**config.mk**
```make
export PLATFORM = asap7
export DESIGN_NAME = noc_ni_param_flat
export DESIGN_NICKNAME = d
export VERILOG_FILES = /design/src/rtl/noc_ni_pkg.sv /design/src/rtl/noc_ni_param_if.sv /design/src/rtl/noc_ni_rx.sv /design/src/rtl/noc_ni_param.sv /design/src/flat_wrapper.sv
export SDC_FILE = /design/constraint.sdc
export NUM_CORES = 1
export LEC_CHECK = 0
export BUFFER_PORTS_ARGS = -buffer_cell BUFx3_ASAP7_75t_R
export CORE_MARGIN = 1.2
export CORE_UTILIZATION = 42
export CORNER = WC
export DETAILED_ROUTE_END_ITERATION = 8
export GPL_TIMING_DRIVEN = 1
export PLACE_DENSITY = 0.67
export SYNTH_ARGS = -nofsm -noshare
export SYNTH_HDL_FRONTEND = slang
export SYNTH_SLANG_ARGS = --single-unit
```
**constraint.sdc**
```tcl
# times in ps, capacitances in fF
create_clock -name clk -period 600 [get_ports clk]
set_clock_uncertainty 15 [all_clocks]
set_input_delay 90 -clock clk [delete_from_list [all_inputs] [get_ports clk]]
set_output_delay 90 -clock clk [all_outputs]
set_load 2 [all_outputs]
```
**src/rtl/noc_ni_pkg.sv**
```systemverilog
// Shared types and helpers for the parametrised processor<->NoC network interface.
// TX/RX state encodings, the default tail flit, the flit checksum fold and the
// flits-per-word helper live here so both paths agree on them.
package noc_ni_pkg;

   // Widest flit the checksum helper handles; callers zero-extend and truncate.
   localparam int FLIT_MAX = 64;

   // Tail flit sent when the checksum option is not built in (truncated to FLIT_W).
   localparam logic [FLIT_MAX-1:0] TAIL_FLIT = '1;

   typedef enum logic [1:0] {
      TX_IDLE,
      TX_HEAD,
      TX_DATA,
      TX_TAIL
   } tx_state_t;

   typedef enum logic [1:0] {
      R_HEAD,
      R_DATA,
      R_DROP,
      R_DONE
   } rx_state_t;

   // Number of flits carrying one payload word.
   function automatic int nflits(input int data_w, input int flit_w);
      return data_w / flit_w;
   endfunction

   // Running checksum: fold one more flit into the accumulator.
   function automatic logic [FLIT_MAX-1:0] flit_xor(input logic [FLIT_MAX-1:0] acc,
                                                    input logic [FLIT_MAX-1:0] flit);
      return acc ^ flit;
   endfunction

endpackage

```
**src/rtl/noc_ni_param_if.sv**
```systemverilog
// Bundle of the processor-side and NoC-side handshake signals of the NI.
// slave = the network interface itself, master = processor + router side.
interface noc_ni_param_if #(
   parameter int FLIT_W = 8,
   parameter int DATA_W = 32,
   parameter int ADDR_W = 2
);
   // processor -> NI word
   logic              p_tx_valid;
   logic              p_tx_ready;
   logic [ADDR_W-1:0] p_tx_dest;
   logic [DATA_W-1:0] p_tx_data;
   // NI -> router flits
   logic [FLIT_W-1:0] n_tx_flit;
   logic              n_tx_valid;
   logic              n_tx_last;
   logic              n_tx_ready;
   // router -> NI flits
   logic [FLIT_W-1:0] n_rx_flit;
   logic              n_rx_valid;
   logic              n_rx_last;
   logic              n_rx_ready;
   // NI -> processor word
   logic              p_rx_valid;
   logic              p_rx_ready;
   logic [DATA_W-1:0] p_rx_data;
   logic [ADDR_W-1:0] p_rx_src;
   logic              p_rx_err;

   modport slave (
      input  p_tx_valid, p_tx_dest, p_tx_data, n_tx_ready,
             n_rx_flit, n_rx_valid, n_rx_last, p_rx_ready,
      output p_tx_ready, n_tx_flit, n_tx_valid, n_tx_last,
             n_rx_ready, p_rx_valid, p_rx_data, p_rx_src, p_rx_err
   );

   modport master (
      output p_tx_valid, p_tx_dest, p_tx_data, n_tx_ready,
             n_rx_flit, n_rx_valid, n_rx_last, p_rx_ready,
      input  p_tx_ready, n_tx_flit, n_tx_valid, n_tx_last,
             n_rx_ready, p_rx_valid, p_rx_data, p_rx_src, p_rx_err
   );

endinterface

```
**src/rtl/noc_ni_rx.sv**
```systemverilog
// Receive path of the NI: depacketises header/data/tail flits into one word,
// zero-filling slots that were suppressed by the sender.
// Optional macro NI_CKSUM_EN: the tail carries the XOR of header and data
// flits and a mismatch raises p_rx_err; otherwise tail content is ignored.
module noc_ni_rx
   import noc_ni_pkg::*;
#(
   parameter int                         FLIT_W  = 8,
   parameter int                         DATA_W  = 32,
   parameter int                         ADDR_W  = 2,
   parameter logic [FLIT_W-ADDR_W-1:0]   HDR_TAG = 6'b101111
) (
   input  logic              clk,
   input  logic              rst,
   input  logic [FLIT_W-1:0] n_rx_flit,
   input  logic              n_rx_valid,
   input  logic              n_rx_last,
   output logic              n_rx_ready,
   output logic              p_rx_valid,
   input  logic              p_rx_ready,
   output logic [DATA_W-1:0] p_rx_data,
   output logic [ADDR_W-1:0] p_rx_src,
   output logic              p_rx_err
);

   localparam int               NFLITS = nflits(DATA_W, FLIT_W);
   localparam int               CNT_W  = $clog2(NFLITS + 1);
   localparam logic [CNT_W-1:0] NF_C   = CNT_W'(NFLITS);

   rx_state_t         rx_state, rx_next;
   logic [ADDR_W-1:0] src_q;
   logic [DATA_W-1:0] buf_q;
   logic              err_q;
   logic [CNT_W-1:0]  cnt_q;
   logic              hdr_ok;
   logic              rx_fire;
`ifdef NI_CKSUM_EN
   logic [FLIT_W-1:0] cks_q;
`endif

   assign hdr_ok  = (n_rx_flit[FLIT_W-1:ADDR_W] == HDR_TAG);
   assign rx_fire = n_rx_valid && n_rx_ready;

   // State register; reset abandons any packet in progress.
   always_ff @(posedge clk or posedge rst) begin
      if (rst) rx_state <= R_HEAD;
      else     rx_state <= rx_next;
   end

   // Next-state decode from the flit sideband and the processor handshake.
   always_comb begin
      rx_next = rx_state;
      case (rx_state)
         R_HEAD: if (n_rx_valid && !n_rx_last) rx_next = hdr_ok ? R_DATA : R_DROP;
         R_DATA: if (n_rx_valid && n_rx_last)  rx_next = R_DONE;
         R_DROP: if (n_rx_valid && n_rx_last)  rx_next = R_HEAD;
         R_DONE: if (p_rx_ready)               rx_next = R_HEAD;
         default: rx_next = R_HEAD;
      endcase
   end

   // Handshake outputs: the NI only stalls the router while a word waits for the processor.
   always_comb begin
      n_rx_ready = (rx_state != R_DONE);
      p_rx_valid = (rx_state == R_DONE);
   end

   // Payload buffer, source, error flag and slot counter.
   always_ff @(posedge clk or posedge rst) begin
      if (rst) begin
         src_q <= '0;
         buf_q <= '0;
         err_q <= 1'b0;
         cnt_q <= '0;
`ifdef NI_CKSUM_EN
         cks_q <= '0;
`endif
      end else if (rx_fire) begin
         case (rx_state)
            R_HEAD: begin
               if (!n_rx_last && hdr_ok) begin
                  src_q <= n_rx_flit[ADDR_W-1:0];
                  buf_q <= '0;
                  err_q <= 1'b0;
                  cnt_q <= '0;
`ifdef NI_CKSUM_EN
                  cks_q <= n_rx_flit;
`endif
               end
            end
            R_DATA: begin
               if (!n_rx_last) begin
                  if (cnt_q < NF_C) begin
                     for (int i = 0; i < NFLITS; i++)
                        if (cnt_q == CNT_W'(i)) buf_q[i*FLIT_W +: FLIT_W] <= n_rx_flit;
                     cnt_q <= cnt_q + CNT_W'(1);
`ifdef NI_CKSUM_EN
                     cks_q <= FLIT_W'(flit_xor(FLIT_MAX'(cks_q), FLIT_MAX'(n_rx_flit)));
`endif
                  end else begin
                     // More data flits than a word holds: keep the first NFLITS.
                     err_q <= 1'b1;
                  end
               end else begin
                  if (cnt_q == '0) err_q <= 1'b1;
`ifdef NI_CKSUM_EN
                  if (n_rx_flit != cks_q) err_q <= 1'b1;
`endif
               end
            end
            default: ;
         endcase
      end
   end

   assign p_rx_data = buf_q;
   assign p_rx_src  = src_q;
   assign p_rx_err  = err_q;

endmodule

```
**src/rtl/noc_ni_param.sv**
```systemverilog
// Parametrised processor<->NoC network interface.
// TX: one DATA_W word becomes header, 1..NFLITS data flits (trailing zero
// flits suppressed) and a tail flit flagged by n_tx_last.
// RX: handled by noc_ni_rx.
// Optional macro NI_CKSUM_EN: tail flit carries XOR of header and data flits;
// without it the tail is all-ones.
module noc_ni_param
   import noc_ni_pkg::*;
#(
   parameter int                         FLIT_W  = 8,
   parameter int                         DATA_W  = 32,
   parameter int                         ADDR_W  = 2,
   parameter logic [FLIT_W-ADDR_W-1:0]   HDR_TAG = 6'b101111
) (
   input logic           clk,
   input logic           rst,
   noc_ni_param_if.slave bus
);

   localparam int NFLITS = nflits(DATA_W, FLIT_W);
   localparam int CNT_W  = $clog2(NFLITS + 1);

   tx_state_t         tx_state, tx_next;
   logic [ADDR_W-1:0] dest_q;
   logic [DATA_W-1:0] data_q;
   logic [CNT_W-1:0]  used_q;
   logic [CNT_W-1:0]  idx_q;
   logic [CNT_W-1:0]  used_w;
   logic              idx_last;
   logic              tx_accept;
   logic [FLIT_W-1:0] hdr_flit;
   logic [FLIT_W-1:0] data_flit;
   logic [FLIT_W-1:0] tail_flit;

   assign tx_accept = (tx_state == TX_IDLE) && bus.p_tx_valid;
   assign idx_last  = (idx_q == used_q - CNT_W'(1));
   assign hdr_flit  = {HDR_TAG, dest_q};

   // Flits actually sent: highest nonzero flit index + 1, never fewer than one.
   always_comb begin
      used_w = CNT_W'(1);
      for (int i = 0; i < NFLITS; i++)
         if (bus.p_tx_data[i*FLIT_W +: FLIT_W] != '0) used_w = CNT_W'(i + 1);
   end

   // Select the data flit addressed by idx_q.
   always_comb begin
      data_flit = '0;
      for (int i = 0; i < NFLITS; i++)
         if (idx_q == CNT_W'(i)) data_flit = data_q[i*FLIT_W +: FLIT_W];
   end

`ifdef NI_CKSUM_EN
   // Tail is the XOR of the header and every data flit that goes on the wire.
   always_comb begin
      tail_flit = hdr_flit;
      for (int i = 0; i < NFLITS; i++)
         if (CNT_W'(i) < used_q)
            tail_flit = FLIT_W'(flit_xor(FLIT_MAX'(tail_flit),
                                         FLIT_MAX'(data_q[i*FLIT_W +: FLIT_W])));
   end
`else
   assign tail_flit = FLIT_W'(TAIL_FLIT);
`endif

   // TX state register; reset drops a packet mid-flight without a tail.
   always_ff @(posedge clk or posedge rst) begin
      if (rst) tx_state <= TX_IDLE;
      else     tx_state <= tx_next;
   end

   // TX next state: each flit advances only on its router handshake.
   always_comb begin
      tx_next = tx_state;
      case (tx_state)
         TX_IDLE: if (bus.p_tx_valid)              tx_next = TX_HEAD;
         TX_HEAD: if (bus.n_tx_ready)              tx_next = TX_DATA;
         TX_DATA: if (bus.n_tx_ready && idx_last)  tx_next = TX_TAIL;
         TX_TAIL: if (bus.n_tx_ready)              tx_next = TX_IDLE;
         default: tx_next = TX_IDLE;
      endcase
   end

   // TX outputs decoded purely from state and latched word, so they hold under stall.
   always_comb begin
      bus.p_tx_ready = (tx_state == TX_IDLE);
      bus.n_tx_valid = (tx_state != TX_IDLE);
      bus.n_tx_last  = (tx_state == TX_TAIL);
      case (tx_state)
         TX_HEAD: bus.n_tx_flit = hdr_flit;
         TX_DATA: bus.n_tx_flit = data_flit;
         TX_TAIL: bus.n_tx_flit = tail_flit;
         default: bus.n_tx_flit = '0;
      endcase
   end

   // Latch the word on accept and step the data flit index on each data handshake.
   always_ff @(posedge clk or posedge rst) begin
      if (rst) begin
         dest_q <= '0;
         data_q <= '0;
         used_q <= CNT_W'(1);
         idx_q  <= '0;
      end else begin
         if (tx_accept) begin
            dest_q <= bus.p_tx_dest;
            data_q <= bus.p_tx_data;
            used_q <= used_w;
         end
         if (tx_state == TX_HEAD && bus.n_tx_ready)
            idx_q <= '0;
         else if (tx_state == TX_DATA && bus.n_tx_ready && !idx_last)
            idx_q <= idx_q + CNT_W'(1);
      end
   end

   noc_ni_rx #(
      .FLIT_W (FLIT_W),
      .DATA_W (DATA_W),
      .ADDR_W (ADDR_W),
      .HDR_TAG(HDR_TAG)
   ) u_rx (
      .clk       (clk),
      .rst       (rst),
      .n_rx_flit (bus.n_rx_flit),
      .n_rx_valid(bus.n_rx_valid),
      .n_rx_last (bus.n_rx_last),
      .n_rx_ready(bus.n_rx_ready),
      .p_rx_valid(bus.p_rx_valid),
      .p_rx_ready(bus.p_rx_ready),
      .p_rx_data (bus.p_rx_data),
      .p_rx_src  (bus.p_rx_src),
      .p_rx_err  (bus.p_rx_err)
   );

endmodule

```
**src/flat_wrapper.sv**
```systemverilog
// flat-port wrapper written by rule: the top's interface ports become plain ports
module noc_ni_param_flat import noc_ni_pkg::*;
#(
   parameter int                         FLIT_W  = 8,
   parameter int                         DATA_W  = 32,
   parameter int                         ADDR_W  = 2,
   parameter logic [FLIT_W-ADDR_W-1:0]   HDR_TAG = 6'b101111
)
  (clk, rst, bus_p_tx_valid, bus_p_tx_dest, bus_p_tx_data, bus_n_tx_ready, bus_n_rx_flit, bus_n_rx_valid, bus_n_rx_last, bus_p_rx_ready, bus_p_tx_ready, bus_n_tx_flit, bus_n_tx_valid, bus_n_tx_last, bus_n_rx_ready, bus_p_rx_valid, bus_p_rx_data, bus_p_rx_src, bus_p_rx_err);
  noc_ni_param_if #(.FLIT_W(FLIT_W), .DATA_W(DATA_W), .ADDR_W(ADDR_W)) bus_i ();
  input logic clk;
  input logic rst;
  input wire logic [$bits(bus_i.p_tx_valid)-1:0] bus_p_tx_valid;
  input wire logic [$bits(bus_i.p_tx_dest)-1:0] bus_p_tx_dest;
  input wire logic [$bits(bus_i.p_tx_data)-1:0] bus_p_tx_data;
  input wire logic [$bits(bus_i.n_tx_ready)-1:0] bus_n_tx_ready;
  input wire logic [$bits(bus_i.n_rx_flit)-1:0] bus_n_rx_flit;
  input wire logic [$bits(bus_i.n_rx_valid)-1:0] bus_n_rx_valid;
  input wire logic [$bits(bus_i.n_rx_last)-1:0] bus_n_rx_last;
  input wire logic [$bits(bus_i.p_rx_ready)-1:0] bus_p_rx_ready;
  output wire logic [$bits(bus_i.p_tx_ready)-1:0] bus_p_tx_ready;
  output wire logic [$bits(bus_i.n_tx_flit)-1:0] bus_n_tx_flit;
  output wire logic [$bits(bus_i.n_tx_valid)-1:0] bus_n_tx_valid;
  output wire logic [$bits(bus_i.n_tx_last)-1:0] bus_n_tx_last;
  output wire logic [$bits(bus_i.n_rx_ready)-1:0] bus_n_rx_ready;
  output wire logic [$bits(bus_i.p_rx_valid)-1:0] bus_p_rx_valid;
  output wire logic [$bits(bus_i.p_rx_data)-1:0] bus_p_rx_data;
  output wire logic [$bits(bus_i.p_rx_src)-1:0] bus_p_rx_src;
  output wire logic [$bits(bus_i.p_rx_err)-1:0] bus_p_rx_err;
  assign bus_i.p_tx_valid = bus_p_tx_valid;
  assign bus_i.p_tx_dest = bus_p_tx_dest;
  assign bus_i.p_tx_data = bus_p_tx_data;
  assign bus_i.n_tx_ready = bus_n_tx_ready;
  assign bus_i.n_rx_flit = bus_n_rx_flit;
  assign bus_i.n_rx_valid = bus_n_rx_valid;
  assign bus_i.n_rx_last = bus_n_rx_last;
  assign bus_i.p_rx_ready = bus_p_rx_ready;
  assign bus_p_tx_ready = bus_i.p_tx_ready;
  assign bus_n_tx_flit = bus_i.n_tx_flit;
  assign bus_n_tx_valid = bus_i.n_tx_valid;
  assign bus_n_tx_last = bus_i.n_tx_last;
  assign bus_n_rx_ready = bus_i.n_rx_ready;
  assign bus_p_rx_valid = bus_i.p_rx_valid;
  assign bus_p_rx_data = bus_i.p_rx_data;
  assign bus_p_rx_src = bus_i.p_rx_src;
  assign bus_p_rx_err = bus_i.p_rx_err;
  noc_ni_param #(.FLIT_W(FLIT_W), .DATA_W(DATA_W), .ADDR_W(ADDR_W), .HDR_TAG(HDR_TAG)) u_core (.clk(clk), .rst(rst), .bus(bus_i));
endmodule
```
**asap7_excerpts/config.mk**
```make
# Some lines of asap7/config.mk
# The design's config.mk overrides what is set with ?=.
export DONT_USE_CELLS          = *x1p*_ASAP7* *xp*_ASAP7*
export DONT_USE_CELLS          += SDF* ICG*
export IO_PLACER_H             ?= M4
export IO_PLACER_V             ?= M5
export PLACE_DENSITY ?= 0.60
export MIN_ROUTING_LAYER       ?= M2
export MIN_CLK_ROUTING_LAYER   ?= M4
export MAX_ROUTING_LAYER       ?= M7
```
**asap7_excerpts/tech.lef**
```lef
# Some lines of asap7/lef/asap7_tech_1x_201209.lef
LAYER M2
  TYPE ROUTING ;
  DIRECTION HORIZONTAL ;
  WIDTH 0.018 ;
  PITCH 0.045 0.036 ;
END M2
LAYER M3
  TYPE ROUTING ;
  DIRECTION VERTICAL ;
  PITCH 0.036 ;
  WIDTH 0.018 ;
END M3
LAYER M4
  TYPE ROUTING ;
  DIRECTION HORIZONTAL ;
  PITCH 0.048 ;
  WIDTH 0.024 ;
END M4
LAYER M5
  TYPE ROUTING ;
  DIRECTION VERTICAL ;
  PITCH 0.048 ;
  WIDTH 0.024 ;
END M5
LAYER M6
  TYPE ROUTING ;
  DIRECTION HORIZONTAL ;
  PITCH 0.064 ;
  WIDTH 0.032 ;
END M6
LAYER M7
  TYPE ROUTING ;
  DIRECTION VERTICAL ;
  PITCH 0.064 ;
  WIDTH 0.032 ;
  TYPE ROUTING ;
  DIRECTION VERTICAL ;
END M7
# Some lines of asap7/lef/asap7sc7p5t_28_R_1x_220121a.lef
SITE asap7sc7p5t
  CLASS CORE ;
  SIZE 0.054 BY 0.270 ;
END asap7sc7p5t
```
**asap7_excerpts/setRC.tcl**
```tcl
# Some lines of asap7/setRC.tcl
# kohm/um and fF/um, for estimates until the routed wires are extracted.
set_layer_rc -layer M2 -resistance 4.62311E-02 -capacitance 1.84542E-01
set_layer_rc -layer M3 -resistance 3.63251E-02 -capacitance 1.53955E-01
set_layer_rc -layer M4 -resistance 2.03083E-02 -capacitance 1.89434E-01
set_layer_rc -layer M5 -resistance 1.93005E-02 -capacitance 1.71593E-01
set_layer_rc -layer M6 -resistance 1.18619E-02 -capacitance 1.76146E-01
set_layer_rc -layer M7 -resistance 1.25311E-02 -capacitance 1.47030E-01
set_wire_rc -signal -resistance 3.23151E-02 -capacitance 1.73323E-01
set_wire_rc -clock -resistance 5.13971E-02 -capacitance 1.44549E-01
```
**asap7_excerpts/cells.lib**
```liberty
/* An excerpt, not the whole library; the values are those that the flow read. It holds, for a
   selection of cell families, the type with the most total area after synthesis of run 1. It also
   covers part of the worst setup path after layout of run 1. Delay tables are given for some arcs
   of that path, cut to the rows and columns near its slews and loads. Further tables are examples,
   with their first few index points only. Units and nominal conditions, the same in each file, are
   given once. Other cells, attributes and tables are omitted. */
/* asap7/lib/NLDM/asap7sc7p5t_INVBUF_RVT_SS_nldm_220122.lib.gz */
library (asap7sc7p5t_INVBUF_RVT_SS_nldm_211120) {
  delay_model : table_lookup;
  capacitive_load_unit (1,ff);
  leakage_power_unit : "1pW";
  time_unit : "1ps";
  voltage_unit : "1V";
  nom_temperature : 100;
  nom_voltage : 0.63;
  operating_conditions (PVT_0P63V_100C) {
    process : 1;
    temperature : 100;
    voltage : 0.63;
  }
  lu_table_template (delay_template_7x7_x1) {
    variable_1 : input_net_transition;
    variable_2 : total_output_net_capacitance;
  }
  cell (BUFx2_ASAP7_75t_R) {
    area : 0.0729;
    pin (Y) {
      direction : output;
      function : "A";
      timing () {
        related_pin : "A";
        timing_sense : positive_unate;
        timing_type : combinational;
        cell_rise (delay_template_7x7_x1) {
          index_1 ("80, 160");
          index_2 ("5.76, 11.52");
          values ( \
            "62.1418, 80.8792", \
            "76.5867, 95.437" \
          );
        }
      }
    }
    pin (A) {
      direction : input;
      capacitance : 0.5065;
      rise_capacitance : 0.5065;
      fall_capacitance : 0.506375;
    }
  }
  cell (BUFx3_ASAP7_75t_R) {
    area : 0.08748;
    pin (Y) {
      direction : output;
      function : "A";
      timing () {
        related_pin : "A";
        timing_sense : positive_unate;
        timing_type : combinational;
        cell_fall (delay_template_7x7_x1) {
          index_1 ("10, 20");
          index_2 ("1.44, 2.88");
          values ( \
            "26.432, 29.8185", \
            "30.0864, 33.4763" \
          );
        }
      }
    }
    pin (A) {
      direction : input;
      capacitance : 0.587707;
      rise_capacitance : 0.587656;
      fall_capacitance : 0.587707;
    }
  }
  cell (INVx1_ASAP7_75t_R) {
    area : 0.04374;
    leakage_power () {
      value : 707.158;
    }
    pin (Y) {
      direction : output;
      function : "!A";
    }
    pin (A) {
      direction : input;
      capacitance : 0.578766;
      rise_capacitance : 0.578766;
      fall_capacitance : 0.578112;
    }
  }
}
/* asap7/lib/NLDM/asap7sc7p5t_OA_RVT_SS_nldm_211120.lib.gz */
library (asap7sc7p5t_OA_RVT_SS_nldm_211120) {
  lu_table_template (delay_template_7x7_x1) {
    variable_1 : input_net_transition;
    variable_2 : total_output_net_capacitance;
  }
  cell (OA211x2_ASAP7_75t_R) {
    area : 0.11664;
    pin (Y) {
      direction : output;
      function : "(A1 * B * C) + (A2 * B * C)";
      timing () {
        related_pin : "A1";
        timing_sense : positive_unate;
        timing_type : combinational;
        cell_fall (delay_template_7x7_x1) {
          index_1 ("5, 10, 20");
          index_2 ("1.44, 2.88");
          values ( \
            "48.7493, 54.8439", \
            "49.9649, 56.0692", \
            "52.2261, 58.3237" \
          );
        }
      }
    }
    pin (A1) {
      direction : input;
      capacitance : 0.452518;
      rise_capacitance : 0.450054;
      fall_capacitance : 0.452518;
    }
    pin (A2) {
      direction : input;
      capacitance : 0.481403;
      rise_capacitance : 0.481403;
      fall_capacitance : 0.480953;
    }
    pin (B) {
      direction : input;
      capacitance : 0.364942;
      rise_capacitance : 0.364942;
      fall_capacitance : 0.359935;
    }
    pin (C) {
      direction : input;
      capacitance : 0.375156;
      rise_capacitance : 0.375156;
      fall_capacitance : 0.368269;
    }
  }
  cell (OA21x2_ASAP7_75t_R) {
    area : 0.10206;
    leakage_power () {
      value : 2495.68;
    }
    pin (Y) {
      direction : output;
      function : "(A1 * B) + (A2 * B)";
      timing () {
        related_pin : "A2";
        timing_sense : positive_unate;
        timing_type : combinational;
        cell_fall (delay_template_7x7_x1) {
          index_1 ("20, 40");
          index_2 ("1.44, 2.88, 5.76");
          values ( \
            "40.2472, 45.5464, 54.2292", \
            "46.4492, 51.7218, 60.1648" \
          );
        }
      }
    }
    pin (A1) {
      direction : input;
      capacitance : 0.513005;
      rise_capacitance : 0.508331;
      fall_capacitance : 0.513005;
    }
    pin (A2) {
      direction : input;
      capacitance : 0.542924;
      rise_capacitance : 0.542924;
      fall_capacitance : 0.542145;
    }
    pin (B) {
      direction : input;
      capacitance : 0.531608;
      rise_capacitance : 0.531608;
      fall_capacitance : 0.525547;
    }
  }
}
/* asap7/lib/NLDM/asap7sc7p5t_SEQ_RVT_SS_nldm_220123.lib */
library (asap7sc7p5t_SEQ_RVT_SS_nldm_220123) {
  lu_table_template (delay_template_7x7) {
    variable_1 : input_net_transition;
    variable_2 : total_output_net_capacitance;
  }
  power_lut_template (passive_power_template_7x1) {
    variable_1 : input_transition_time;
  }
  cell (DFFASRHQNx1_ASAP7_75t_R) {
    area : 0.37908;
    leakage_power () {
      value : 4004.39;
    }
    pin (QN) {
      direction : output;
      function : "IQN";
      timing () {
        related_pin : "CLK";
        timing_sense : non_unate;
        timing_type : rising_edge;
        cell_rise (delay_template_7x7) {
          index_1 ("10, 20, 40, 80");
          index_2 ("2.88, 5.76");
          values ( \
            "98.8772, 121.191", \
            "102.605, 124.919", \
            "109.524, 131.846", \
            "120.426, 142.748" \
          );
        }
      }
    }
    pin (CLK) {
      direction : input;
      capacitance : 0.433982;
      rise_capacitance : 0.433982;
      fall_capacitance : 0.433396;
      internal_power () {
        when : "(!D * !RESETN * !SETN * !QN)";
        rise_power (passive_power_template_7x1) {
          index_1 ("5, 10, 20");
          values ( \
            "0.212268, 0.210696, 0.208206" \
          );
        }
      }
    }
    pin (D) {
      direction : input;
      capacitance : 0.527811;
      rise_capacitance : 0.527811;
      fall_capacitance : 0.521693;
    }
    pin (RESETN) {
      direction : input;
      capacitance : 0.704025;
      rise_capacitance : 0.704025;
      fall_capacitance : 0.701066;
    }
    pin (SETN) {
      direction : input;
      capacitance : 1.02641;
      rise_capacitance : 1.02641;
      fall_capacitance : 1.0259;
    }
    ff (IQN,IQNN) {
      clear : "!SETN";
      clocked_on : "CLK";
      next_state : "!D";
      preset : "!RESETN";
    }
  }
}
/* asap7/lib/NLDM/asap7sc7p5t_SIMPLE_RVT_SS_nldm_211120.lib.gz */
library (asap7sc7p5t_SIMPLE_RVT_SS_nldm_211120) {
  lu_table_template (delay_template_7x7_x1) {
    variable_1 : input_net_transition;
    variable_2 : total_output_net_capacitance;
  }
  cell (NAND2x1_ASAP7_75t_R) {
    area : 0.08748;
    leakage_power () {
      value : 1019.9;
    }
    pin (Y) {
      direction : output;
      function : "(!A) + (!B)";
      timing () {
        related_pin : "B";
        timing_sense : negative_unate;
        timing_type : combinational;
        cell_fall (delay_template_7x7_x1) {
          index_1 ("40, 80");
          index_2 ("0.72, 1.44");
          values ( \
            "17.6222, 22.6604", \
            "22.5577, 29.4689" \
          );
        }
      }
    }
    pin (A) {
      direction : input;
      capacitance : 0.924899;
      rise_capacitance : 0.924899;
      fall_capacitance : 0.89242;
    }
    pin (B) {
      direction : input;
      capacitance : 0.924444;
      rise_capacitance : 0.924352;
      fall_capacitance : 0.924444;
    }
  }
  cell (OR3x1_ASAP7_75t_R) {
    area : 0.08748;
    leakage_power () {
      value : 1201.74;
    }
    pin (Y) {
      direction : output;
      function : "(A) + (B) + (C)";
    }
    pin (A) {
      direction : input;
      capacitance : 0.549179;
      rise_capacitance : 0.549179;
      fall_capacitance : 0.548439;
    }
    pin (B) {
      direction : input;
      capacitance : 0.510903;
      rise_capacitance : 0.504309;
      fall_capacitance : 0.510903;
    }
    pin (C) {
      direction : input;
      capacitance : 0.511424;
      rise_capacitance : 0.50249;
      fall_capacitance : 0.511424;
    }
  }
}
```
Yosys cells after proc, flatten, opt, wreduce, memory -nomap -nowiden --
Cells that the tools add are included.
Word-level totals: flip-flop bits (word level) 82, input bits 49, word-level logic and storage cells 117, output and inout port bits 48
Operators by class: add/subtract/negate cells 3, muxes and demuxes 38, order comparisons 1, eq/ne operators 32, reductions and logical operators 30
Operators with widths (count):
- 32-bit two-way mux | 3
- 8-bit two-way mux | 8
- 32-bit case mux with 2 select lines | 1
- 2-bit inequality test, second input constant | 15
- 8-bit case mux with 3 select lines | 1
- 6-bit AND reduction | 4
- 8-bit nonzero test | 3
- 2-bit two-way mux | 11
- 3-bit two-way mux | 6
- 2-bit case mux with 4 select lines | 2
- 3-bit by 2-bit == test with 1-bit output, second input constant | 4
- 5-bit AND reduction | 2
- 1-bit logical AND | 9
- 2-bit == test, second input constant | 4
- 4-bit AND reduction | 2
- 3-bit by 1-bit adder with 3-bit output, second input constant | 2
- 3-bit by 1-bit == test with 1-bit output, second input constant | 2
- 6-bit == test, second input constant | 1
- 3-bit zero test | 2
- 3-bit inequality test, second input constant | 2
- 3-bit case mux with 2 select lines | 1
- 2-bit nonzero test | 3
- 2-bit by 1-bit == test with 1-bit output, second input constant | 2
- 2-bit zero test | 2
- 8 further kinds | 12

Longest topological paths before layout --
Gate-level depths: netlist of run 1.
word-level depth 6, depth in mapped cells 8, depth with buffers taken out 6

Modules after synthesis --
Synthesis of run 1 repeated with hierarchy kept, for this count alone.
Second synthesis, totals: cells, all modules 446, area total of the unflattened synthesis 64.648 µm²
Modules (own cells, without submodules):
- noc_ni_param | times used 1, cells each 227, area each 33.519 µm², sequential area each 15.921 µm²
- noc_ni_rx | times used 1, cells each 219, area each 31.128 µm², sequential area each 15.163 µm²

Least setup slack after synthesis of run 1 --
OpenSTA, ideal clock, no wires.
path type register -> register, start point register u_core.idx_q[2], end point register u_core.idx_q[0], clock period less this slack 459.2 ps, path buffers 1, setup time 32.5 ps, setup slack 140.8 ps, data arrival time 411.7 ps, data required time 552.5 ps, stages on the path, launching flop included 7, cell sequence DFFASRHQNx1 -> XOR2x1 -> OR5x1 -> NAND2x1 -> OR5x1 -> OA211x2 -> BUFx6f
Between the ends: word-level cells in the longest chain between the ends 4
Ends and longest elaborated chain:
- start, declared | RTL line noc_ni_param.sv:27 | logic [CNT_W-1:0] idx_q;
- start signal, assigned | RTL line noc_ni_param.sv:113 | idx_q <= idx_q + CNT_W'(1);
- 3-bit == test | RTL line noc_ni_param.sv:36 | assign idx_last = (idx_q == used_q - CNT_W'(1));
- 1-bit zero test | RTL line noc_ni_param.sv:112 | else if (tx_state == TX_DATA && bus.n_tx_ready && !idx_last)
- 1-bit logical AND | RTL line noc_ni_param.sv:112
- 2-bit nonzero test (no source line)
Every way passes these cells. A chain may end at the register's enable or synchronous reset.

Worst setup path in the final report of run 1 --
start point register u_core.idx_q[1], end point output port bus_n_tx_flit[1]
Between the ends: word-level cells in the longest chain between the ends 6, elaborated cells between the ends (all ways) 9, classes of those cells 3 x eq/ne; 5 x mux; 1 x reduce/logical
Ends and longest elaborated chain:
- 3-bit zero test | RTL line noc_ni_param.sv:50 | if (idx_q == CNT_W'(i)) data_flit = data_q[i*FLIT_W +: FLIT_W];
- 8-bit two-way mux (3 in series) | RTL line noc_ni_param.sv:50
- 8-bit two-way mux (*) | RTL line noc_ni_param.sv:50
- 8-bit case mux with 3 select lines (*) | RTL line noc_ni_param.sv:89 | case (tx_state)
- end, declared | RTL line flat_wrapper.sv:22 | output wire logic [$bits(bus_i.n_tx_flit)-1:0] bus_n_tx_flit;
Mark *: on every way between the ends. The rest lies on a longest branch, timed or not.

The excerpt's cells in the synthesized netlist of run 1 --
Cells by type:
- DFFASRHQNx1 | count 82, area 31.085 µm²
- NAND2x1 | count 79, area 6.911 µm²
- OA21x2 | count 54, area 5.511 µm²
- OR3x1 | count 33, area 2.887 µm²
- INVx1 | count 58, area 2.537 µm²
- BUFx2 | count 18, area 1.312 µm²
- OA211x2 | count 10, area 1.166 µm²
- BUFx3 | count 5, area 0.437 µm²
- other types (28) | count 118, area 13.107 µm²
- total | count 457, area 64.954 µm²

Slew, load and delay along the final worst setup path of run 1 --
Loads are pin plus wire capacitance. Wire resistance can move a delay away from a plain table lookup.
Start of the path: path type register -> output, launch clock arrival 91.4 ps
Arc by arc:
- DFFASRHQNx1 | pins CLK to QN, edge in and out rise to rise, input wire delay 0.0 ps, input slew 34.9 ps, load 4.21 fF, arc delay 117.7 ps, arrival at the output 209.0 ps
- BUFx2 | pins A to Y, edge in and out rise to rise, input wire delay 0.4 ps, input slew 82.9 ps, load 8.41 fF, arc delay 71.1 ps, arrival at the output 280.5 ps
- NAND2x1 | pins B to Y, edge in and out rise to fall, input wire delay 0.5 ps, input slew 68.5 ps, load 0.61 fF, arc delay 20.2 ps, arrival at the output 301.2 ps
- OA211x2 | pins B to Y, edge in and out fall to fall, input wire delay 0.1 ps, input slew 22.6 ps, load 0.49 fF, arc delay 54.4 ps, arrival at the output 355.7 ps
- OA211x2 | pins A1 to Y, edge in and out fall to fall, input wire delay 0.0 ps, input slew 19.5 ps, load 0.60 fF, arc delay 48.6 ps, arrival at the output 404.3 ps
- OA21x2 | pins A2 to Y, edge in and out fall to fall, input wire delay 0.0 ps, input slew 21.5 ps, load 0.61 fF, arc delay 37.7 ps, arrival at the output 442.0 ps
- BUFx3 | pins A to Y, edge in and out fall to fall, input wire delay 0.0 ps, input slew 17.0 ps, load 2.36 fF, arc delay 31.0 ps, arrival at the output 473.0 ps
At the end point: data arrival time 473.4 ps, data required time 495.0 ps, setup slack 21.6 ps

==> flow_summary_export.csv, run 1 <==
group,metric,value,unit
run_status,status,"finished, final reports clean",
clock_tree,clk_path_buf_depth,2,
floorplan,dieArea,220,sq um
synth,seq_area_frac_synth,47.9,%
grt,grtUsageTotal,7.87,%
floorplan,start_util,43.2,%
sta,finalSetupViolCount,0,
sta,slew_violations,0,
layout,final_cell_mix,"97 x BUFx3, 82 x DFFASRHQNx1, 82 x TIEHIx1, 79 x NAND2x1, 57 x INVx1",
floorplan,core_area,150,sq um
pwr,p_leak,792,nW
worst_setup_path,r2r-end,"u_core.u_rx.p_rx_data[16]",
layout,layout_commonest_cell,"BUFx3",
hold_path,hold_class,"primary input to register",
grt,grt_pass1_vias,4506,
job,max_cap_viol_count,0,
layout,diodes,0,
worst_setup_path,cp-end-kind,"primary output",
sta,hold_viol,0,
clock_tree,cts_tree,"done",
layout,stdcell_area,80.5,sq um
detailed_routing,finalWirelength,1410,um
worst_setup_path,rrSetupSlack,121,ps
worst_setup_path,start_kind,"register",
synth,postSynthCellCount,457,
worst_setup_path,cp_common_cell,"OA211x2",
grt,use_m3,15.1,%
grt,grt_pass1_wl,2280,um
sta,fin_tns_setup,0,ps
layout,drive_gt1_share,35.4,%
synth,synth-async-reset-ratio,100,%
clock_tree,cts_root_buf,"BUFx4",
worst_setup_path,regToRegStartpoint,"u_core.u_rx.cnt_q[2]",
detailed_routing,vias,4752,
detailed_routing,firstDrtPassIters,4,
sta,clock.fmax,1.73,GHz
hold_path,hold_depth,2,
sta,rsz0062_at_grt,"false",
sta,period_share,96.4,%
worst_setup_path,crit_chain,"BUFx2, NAND2x1, OA211x2, OA211x2, OA21x2, BUFx3",
floorplan,fp-row-count,45,
pwr,power_density,7050,nW/um^2
floorplan,io_pins,97,
layout,nets,686,
grt,overflow,0,
worst_setup_path,cp_slowest_cell,"DFFASRHQNx1",
detailed_routing,first_iter_violations,121,
place,hpwlAfterDp,1070,um
worst_setup_path,r2r_cells,5,
synth,synth.distinct_cells,36,
clock_tree,cts_num_sinks,82,
synth,syn_area_per_cell,0.142,sq um
floorplan,fp.dieH,14.8,um
worst_setup_path,critPathKind,"register to primary output",
synth,ys_seq_elements,82,
hold_path,worstHoldEndpoint,"u_core.data_q[20]",
worst_setup_path,max_stage_delay,118,ps
synth,synth_ff_type,"DFFASRHQNx1",
detailed_routing,drcViolationCount,0,
grt,grtUsagem4,3.18,%
worst_setup_path,worstPathMaxFanout,12,
grt,use_m2,17.9,%
detailed_routing,via_per_inst,6.50,
place,gpl.final_weighted_congestion,0.530,
sta,period_minus_slack,578,ps
clock_tree,clk_latency,93,ps
pwr,p_total,568,uW
clock_tree,numCtsBuffers,9,
synth,yosys_warnings,1,
layout,postLayoutCoreUtil,53.6,%
grt,grt_most_used_layer,"M2",
detailed_routing,ant_nets,0,
layout,syn_to_final_growth,24.0,%
layout,nFillCells,809,
pwr,ir_worst_vdd,1990,uV
clock_tree,cts_max_level,3,
place,port_buffers,96,
grt,grt_max_degree,51,
sta,worstMarginPinSlew,244,ps
synth,syn-cell-area,65.0,sq um
hold_path,hold_start,"bus_p_tx_data[20]",
place,post_dp_cell_area,78.1,sq um
worst_setup_path,worstPathArrival,473,ps
worst_setup_path,required,495,ps
floorplan,die_w,14.8,um
sta,slew_headroom,23.9,%
detailed_routing,wl_per_cell,1.93,um
clock_tree,clk_pin_slew,40,ps
## how the worst max path moves through the flow
| stage | startpoint | end | slack, ps | cells after the start |
|---|---|---|---|---|
| 6_report | u_core.idx_q[1] | bus_n_tx_flit[1] | 22 | 6 |
| 5_1_grt | u_core.idx_q[1] | bus_n_tx_flit[1] | 3 | 6 |
| 4_1_cts | u_core.idx_q[0] | bus_n_tx_flit[1] | 1 | 5 |
| 3_5_place_dp | bus_n_rx_flit[3] | u_core.u_rx.p_rx_data[9] | 109 | 7 |
| 3_3_place_gp | u_core.idx_q[0] | bus_n_tx_flit[1] | 112 | 5 |
| 2_1_floorplan | u_core.idx_q[2] | u_core.idx_q[0] | 141 | 6 |
## Yosys cell counts, drive strengths merged (7+ instances only)
master	number	area [sq um]
OA21	54	5.51
OR5	7	0.816
AND2	11	0.962
INV	61	2.76
OAI21	26	3.03
DFFASRHQN	82	31.1
NOR2	7	0.729
BUF	27	2.30
NAND2	80	7.06
AO21	14	1.22
OA211	10	1.17
OR3	33	2.89
## worst max-delay path: cells and delay by family, from the launching register on
family | cells | cell delay [ps]
simple gates | 1 | 20
compound gates | 3 | 141
buf+inv | 2 | 102
flops | 1 | 118
## final cells by class
cell class	count	area, sq um	share of cell area, %
inverter	61	2.78	3.46
clock inverter	3	0.248	0.308
sequential	82	31.1	38.6
tap	90	2.62	3.26
multi-input combinational	286	28.8	35.7
tie	82	3.59	4.45
clock buffer	12	1.50	1.86
timing repair buffer	115	9.94	12.3
## flip-flops by register name (all words and copies together) (netlist names), 2 cells and up
signal / cells
u_core.u_rx.cnt_q: 3
u_core.u_rx.rx_state: 2
u_core.dest_q: 2
u_core.u_rx.p_rx_src: 2
u_core.used_q: 3
u_core.idx_q: 3
u_core.u_rx.p_rx_data: 32
u_core.tx_state: 2
u_core.data_q: 32
## through the flow
| step | cells | worst slack (ps) | hold slack (ps) |
|---|---|---|---|
| 2_1_floorplan | 538 | 141 | 64.0 |
| 3_3_place_gp | 707 | 112 | 67.1 |
| 3_5_place_dp | 707 | 109 | 67.0 |
| 4_1_cts | 722 | 1.41 | 3.98 |
| 5_1_grt | 731 | 3.19 | 0.0810 |
| 6_report | 731 | 21.6 | 7.80 |
## routing by layer
metal / part of all wire (%) / vias to the layer above / routed length (um)
M7: 0 / - / 0
M6: 0 / 0 / 0
M5: 3.3 / 0 / 46
M4: 8.8 / 56 / 124
M3: 48 / 257 / 678
M2: 40 / 2639 / 562
M1: - / 1800 / -
## power breakdown
group          internal (mW)  switching (mW)
registers              0.186          0.0384
logic                  0.144           0.117
clock network         0.0384          0.0430
## logic make-up after synthesis
group | Yosys count | synth area share [%]
other | 1 | 0.0673
AOI/OAI and AO/OA | 121 | 20.6
xor gates and xnor gates | 3 | 0.786
and+or+nand+nor | 162 | 22.9
DFF | 82 | 47.9
buffers and inverters | 88 | 7.79
## repair_timing
item                                    4_1_cts  5_1_grt
hold buffers                                  0        6
endpoints found under the setup margin        0        8
hold endpoints to repair                      0        6
setup buffers                                 0        3
gates resized for setup                       0        0
Power figures use the tool's default switching activity.
==> run 2: changes to the inputs <==
Settings changed: GPL_TIMING_DRIVEN 1 to 0, SYNTH_HIERARCHICAL from default to 1, SYNTH_MINIMUM_KEEP_SIZE from default to 0.
==> run 2 against run 1 <==
Register-to-register slack gained 53 ps. Critical endpoint is now bus_n_tx_flit[7]. Die area shrank 0.39%. Utilization grew 1.4 points. Routed wire length grew 3.7%. Critical path type unchanged. Clock power shrank 10%. Via count grew 2.4%. Critical path depth grew 1. Fmax grew 0.44%. Sequential cell count is the same. Global-route usage grew 0.72 points.
==> flow_summary_export.csv, run 2 <==
group,metric,value,unit
synth,postSynthCellCount,446,
sta,period_minus_slack,576,ps
sta,rsz0062_at_grt,"false",
grt,grt_pass1_wl,2340,um
clock_tree,clk_pin_slew,39,ps
hold_path,hold_start,"bus_p_tx_data[21]",
floorplan,core_area,150,sq um
synth,syn-cell-area,64.6,sq um
pwr,power_density,7090,nW/um^2
hold_path,hold_class,"primary input to register",
layout,layout.cells.non_filler,742,
detailed_routing,firstDrtPassIters,4,
floorplan,die_w,14.8,um
layout,nets,697,
detailed_routing,dr.max_layer_used,"M5",
worst_setup_path,worstPathMaxFanout,10,
clock_tree,cts_max_level,3,
grt,grt_max_degree,20,
clock_tree,cts_setup_buffers,0,
synth,yosys_warnings,34,
detailed_routing,finalWirelength,1460,um
grt,grt_pass1_vias,4615,
detailed_routing,first_iter_violations,98,
detailed_routing,wl_per_cell,1.97,um
worst_setup_path,r2r_cells,6,
synth,ys_seq_elements,82,
worst_setup_path,start_kind,"register",
grt,overflow,0,
layout,layout_commonest_cell,"BUFx3",
place,post-place-cells,716,
sta,fin_tns_setup,0,ps
layout,final_cell_mix,"102 x BUFx3, 82 x DFFASRHQNx1, 82 x TIEHIx1, 57 x INVx1, 51 x NAND2x1",
floorplan,dieArea,219,sq um
clock_tree,cts_tree,"done",
detailed_routing,route.m3.wl,748,um
clock_tree,cts_root_buf,"BUFx4",
detailed_routing,drcViolationCount,0,
floorplan,fp-row-count,45,
pwr,ir_worst_vdd,2080,uV
layout,syn_to_final_growth,27.4,%
detailed_routing,via_per_inst,6.56,
place,gpl.final_weighted_congestion,0.558,
synth,synth_top_cell_by_area,"DFFASRHQNx1",
worst_setup_path,critPathKind,"register to primary output",
place,port_buffers,96,
hold_path,hold_depth,2,
worst_setup_path,required,495,ps
place,hpwlAfterDp,1160,um
pwr,p_leak,929,nW
synth,synth.most_common_cell,"DFFASRHQNx1",
sta,slew_headroom,61.5,%
synth,synth-async-reset-ratio,100,%
worst_setup_path,cp-end-kind,"primary output",
synth,syn_area_per_cell,0.145,sq um
worst_setup_path,worstPathArrival,471,ps
worst_setup_path,regToRegStartpoint,"u_core/u_rx/rx_state[0]",
job,max_cap_viol_count,0,
clock_tree,numCtsBuffers,9,
floorplan,start_util,43.2,%
detailed_routing,ant_nets,0,
hold_path,worstHoldEndpoint,"u_core/data_q[21]",
worst_setup_path,r2r-end,"u_core/u_rx/cnt_q[1]",
floorplan,fp.dieH,14.8,um
synth,synth_ff_type,"DFFASRHQNx1",
detailed_routing,wl_m2,516,um
worst_setup_path,rrSetupSlack,174,ps
synth,synth_common_cells,"82 x DFFASRHQNx1, 59 x INVx1, 51 x NAND2x1",
layout,drive_gt1_share,35.6,%
sta,period_share,96.0,%
sta,finalSetupViolCount,0,
synth,yosysTopAreaCellShare,48.1,%
clock_tree,clk_path_buf_depth,2,
synth,seq_area_frac_synth,48.1,%
detailed_routing,vias,4868,
run_status,status,"finished, final reports clean",
layout,diodes,0,
sta,clock.fmax,1.74,GHz
detailed_routing,wl_m4,144,um
sta,hold_viol,0,
sta,slew_violations,0,
clock_tree,clk_latency,93,ps
grt,grtUsageTotal,8.60,%
clock_tree,cts_num_sinks,82,
synth,synth.distinct_cells,37,
sta,worstMarginPinSlew,123,ps
synth,synth.area.top_cells,"DFFASRHQNx1 48%, OAI21x1 7.6%, NAND2x1 6.9%",
floorplan,io_pins,97,
run 2: metal layers:
metal,GRT usage [%],vias up
M7,0,-
M6,0,0
M5,2.69,0
M4,3.07,63
M3,18.0,313
M2,18.1,2679
M1,-,1813
run 2: critical path: stages, from the launching register on:
cell and delay (ps):
DFFASRHQNx1 108, BUFx6f 43, BUFx3 42, AND2x2 37, AO21x1 36, OA211x2 52, OAI21x1 21, BUFx3 36
run 2: final cells by class:
class                   count  area, sq um
clock buffers              11         1.17
well taps                  90         2.62
inverters                  60         2.67
fillers                   816         67.2
plain buffers              24         2.48
tie cells                  82         3.59
clock inverters             4        0.335
multi-input cells         278         28.4
repair buffers            111         10.0
flip-flops and latches     82         31.1
run 2: power by group:
group          internal, mW  switching (mW)  total (mW)
sequential            0.168          0.0324       0.201
clock                0.0295          0.0437      0.0731
combinational         0.159           0.150       0.310
run 2: how the worst max path moves through the flow:
stage / from / end
floorplan: u_core/idx_q[1] / bus_n_tx_flit[7]
global placement: u_core/idx_q[1] / bus_n_tx_flit[7]
detailed placement: u_core/idx_q[1] / bus_n_tx_flit[7]
CTS: u_core/idx_q[1] / bus_n_tx_flit[7]
global route: u_core/idx_q[1] / bus_n_tx_flit[7]
finish: u_core/idx_q[1] / bus_n_tx_flit[7]
run 2: logic make-up (layout without fill, tap and decap cells):
family	Yosys count	after routing	synth area share, %
compound gates	128	128	22.0
xor+xnor	3	3	0.767
buf+inv	84	210	7.87
flops	82	82	48.1
other cells	2	82	0.135
simple gates	147	147	21.1
run 2: stage by stage:
step	setup WS, ps	util [%]	power (mW)	hold WS, ps	area, sq um
floorplan	172	-	0.438	64.0	68.1
global placement	121	52.9	0.509	66.9	79.2
detailed placement	119	53.5	0.513	66.9	80.0
CTS	9.78	54.6	0.585	2.42	81.7
global route	8.87	55.0	0.608	0.555	82.3
finish	24.2	55.0	0.584	7.93	82.3
run 2: timing repair:
action	in CTS	in global routing
endpoints found under the setup margin	0	2
hold buffers	2	9
hold endpoints to repair	20	9
gates resized for setup	0	2
==> run 3: changes to the inputs <==
Settings changed: ABC_AREA from default to 1, PLACE_DENSITY 0.67 to 0.66.
==> run 3 against run 2 <==
Via count grew 8.1%. Worst setup slack lost 2.2 ps. Worst hold slack lost 1.3 ps. Sequential cell count is the same. Cell area grew 12%. Critical path depth is the same. Sequential share of layout area shrank 4.1 points. Routed wire length grew 8.9%. Area after synthesis grew 15%. Critical endpoint is now bus_n_tx_flit[6]. Largest cell class is now multi-input combinational cells. Largest power group unchanged.
==> flow_summary_export.csv, run 3 <==
group,metric,value,unit
place,port_buffers,94,
sta,fin_tns_setup,0,ps
clock_tree,numCtsBuffers,9,
layout,final_cell_mix,"101 x BUFx3, 82 x DFFASRHQNx1, 82 x TIEHIx1, 79 x INVx1, 50 x NAND2x1",
grt,grt_pass1_vias,4936,
clock_tree,cts_tree,"done",
worst_setup_path,required,495,ps
hold_path,hold_start,"bus_n_tx_ready",
detailed_routing,drcViolationCount,0,
clock_tree,cts_max_level,3,
floorplan,io_pins,97,
floorplan,core_area,172,sq um
worst_setup_path,rrSetupSlack,152,ps
sta,slew_headroom,62.5,%
hold_path,worstHoldEndpoint,"u_core/tx_state[1]",
clock_tree,clk_pin_slew,37,ps
pwr,switching_share,44.7,%
layout,nets,782,
worst_setup_path,start_kind,"register",
floorplan,fp-row-count,48,
layout,nFillCells,937,
synth,synth.most_common_cell,"DFFASRHQNx1",
worst_setup_path,cp_slowest_cell,"DFFASRHQNx1",
sta,period_minus_slack,578,ps
synth,synth-async-reset-ratio,100,%
hold_path,hold_depth,2,
worst_setup_path,crit_chain,"BUFx6f, INVx1, NOR2x1, AND2x2, OR3x1, OA21x2, BUFx3",
synth,synth_compound_area_share,17.3,%
layout,drive_gt1_share,28.0,%
sta,clock.fmax,1.73,GHz
clock_tree,post_cts_resized,0,
sta,worstMarginPinSlew,120,ps
clock_tree,clk_latency,94,ps
floorplan,fp.dieH,15.7,um
pwr,p_comb_share,60.5,%
synth,synth_common_cells,"82 x DFFASRHQNx1, 81 x INVx1, 50 x NAND2x1",
synth,seq_area_frac_synth,41.7,%
grt,grt_max_degree,18,
worst_setup_path,r2r-end,"u_core/u_rx/p_rx_data[11]",
layout,regArea,31.1,sq um
place,gpl.final_weighted_congestion,0.558,
detailed_routing,first_iter_violations,111,
run_status,status,"finished, final reports clean",
sta,finalSetupViolCount,0,
synth,yosysTopAreaCellShare,41.7,%
hold_path,hold_class,"primary input to register",
layout,syn_to_final_growth,23.8,%
synth,synth.distinct_cells,35,
synth,postSynthCellCount,536,
clock_tree,cts_num_sinks,82,
place,hpwlAfterDp,1280,um
clock_tree,clk_path_buf_depth,2,
layout,layout_commonest_cell,"BUFx3",
synth,syn-cell-area,74.6,sq um
grt,grtUsagem4,2.51,%
pwr,power_density,7800,nW/um^2
pwr,p_clk_share,11.4,%
floorplan,start_util,43.3,%
synth,synth_ff_type,"DFFASRHQNx1",
grt,grt_most_used_layer,"M2",
synth,synth_top_cell_by_area,"DFFASRHQNx1",
worst_setup_path,critPathTopFamily,"simple AND/OR/NAND/NOR gates",
synth,synth_xor_xnor_area_share,1.56,%
pwr,pwr-share-seq,28.1,%
pwr,p_int,397,uW
grt,grt_pass1_wl,2550,um
synth,syn_area_per_cell,0.139,sq um
worst_setup_path,max_stage_delay,99,ps
synth,yosys_warnings,34,
sta,rsz0062_at_grt,"false",
pwr,ir_worst_vdd,2180,uV
synth,synth.area.top_cells,"DFFASRHQNx1 42%, NAND3x1 8.6%, OAI21x1 6.9%",
grt,grtUsageTotal,8.02,%
detailed_routing,wl_per_cell,1.91,um
synth,synth_comb_area_leader,"simple AND/OR/NAND/NOR gates",
synth,ys_seq_elements,82,
grt,use_m3,16.9,%
worst_setup_path,worstPathMaxFanout,8,
synth,yosys.area_share.simple,29.2,%
grt,overflow,0,
detailed_routing,ant_nets,0,
pwr,switchingPower,322,uW
grt,use_m2,17.5,%
worst_setup_path,regToRegStartpoint,"u_core/u_rx/rx_state[1]",
sta,slew_violations,0,
sta,period_share,96.3,%
sta,fin_hold_ws,6.67,ps
worst_setup_path,critPathKind,"register to primary output",
detailed_routing,via_per_inst,6.31,
floorplan,die_w,15.7,um
worst_setup_path,worstPathArrival,473,ps
detailed_routing,vias,5260,
detailed_routing,firstDrtPassIters,4,
detailed_routing,finalWirelength,1600,um
synth,yosys.area_share.adder,0,%
worst_setup_path,critPathBufInv,3,
clock_tree,cts_root_buf,"BUFx4",
worst_setup_path,cp-end-kind,"primary output",
floorplan,dieArea,247,sq um
pwr,p_leak,956,nW
job,max_cap_viol_count,0,
layout,multiInputGateArea,35.9,sq um
sta,hold_viol,0,
layout,diodes,0,
worst_setup_path,r2r_cells,8,
==> run 3: changes by cell type in the layout (fill, tap and decap cells not counted), sizes merged, moves of 6 or more <==
cell,change
NAND3,+39
AND3,+34
INV,+30
OR3,-30
OA21,-29
NOR2,+23
AO21,+20
AOI21,+11
NAND2,+9
OR4,-6
==> run 3: stage by stage <==
step / cell area, sq um / power, mW / instances / setup slack, ps / utilization, %
floorplan: 78.1 / 0.545 / 616 / 168 / -
global placement: 89.1 / 0.637 / 806 / 116 / 51.8
detailed placement: 90.0 / 0.642 / 810 / 113 / 52.3
CTS: 91.8 / 0.723 / 827 / 3.91 / 53.3
global route: 92.3 / 0.750 / 834 / 1.31 / 53.6
finish: 92.3 / 0.720 / 834 / 22.0 / 53.6
==> run 3: cells by family (layout without fill, tap and decap cells) <==
kind of cell,Yosys count,in the layout
simple gates,206,206
xor+xnor,7,7
compound gates,120,120
flops,82,82
buf+inv,119,241
other cells,2,82
==> run 3: repair_timing <==
action,CTS,global route
hold buffers,1,6
endpoints found under the setup margin,0,6
endpoints found under the hold margin,23,6
setup buffers,0,1
==> run 3: how the worst max path moves through the flow <==
stage | from | end | slack, ps | cells after the start
final | u_core/idx_q[2] | bus_n_tx_flit[6] | 22 | 7
after global routing | u_core/idx_q[2] | bus_n_tx_flit[7] | 1 | 7
after CTS | u_core/idx_q[0] | bus_n_tx_flit[6] | 4 | 7
after detailed placement | u_core/idx_q[0] | bus_n_tx_flit[6] | 113 | 7
after global placement | u_core/idx_q[0] | bus_n_tx_flit[6] | 116 | 7
after floorplan | u_core/idx_q[0] | bus_n_tx_flit[6] | 168 | 6
==> run 3: final cells by class <==
cell class,instances,share of cell area [%]
timing repair buffer,106,10.4
clock inverter,3,0.284
tap,96,3.03
sequential,82,33.7
buffer,28,3.38
multi-input combinational,333,38.9
tie,82,3.88
inverter,91,4.83
clock buffer,13,1.64
==> run 3: power by group through the flow <==
stage               combinational (mW)  sequential (mW)  clock [mW]
global placement                 0.432            0.206           0
global route                     0.458            0.205      0.0869
detailed placement               0.436            0.206           0
CTS                              0.437            0.203      0.0829
floorplan                        0.343            0.203           0
finish                           0.436            0.202      0.0819
==> run 3: layer usage <==
metal | share of wire, % | routed length (um) | vias to the layer above
M4 | 8.6 | 137 | 53
M7 | 0 | 0 | -
M3 | 51 | 816 | 311
M2 | 37 | 585 | 2867
M5 | 3.4 | 55 | 0
M1 | - | - | 2029
M6 | 0 | 0 | 0
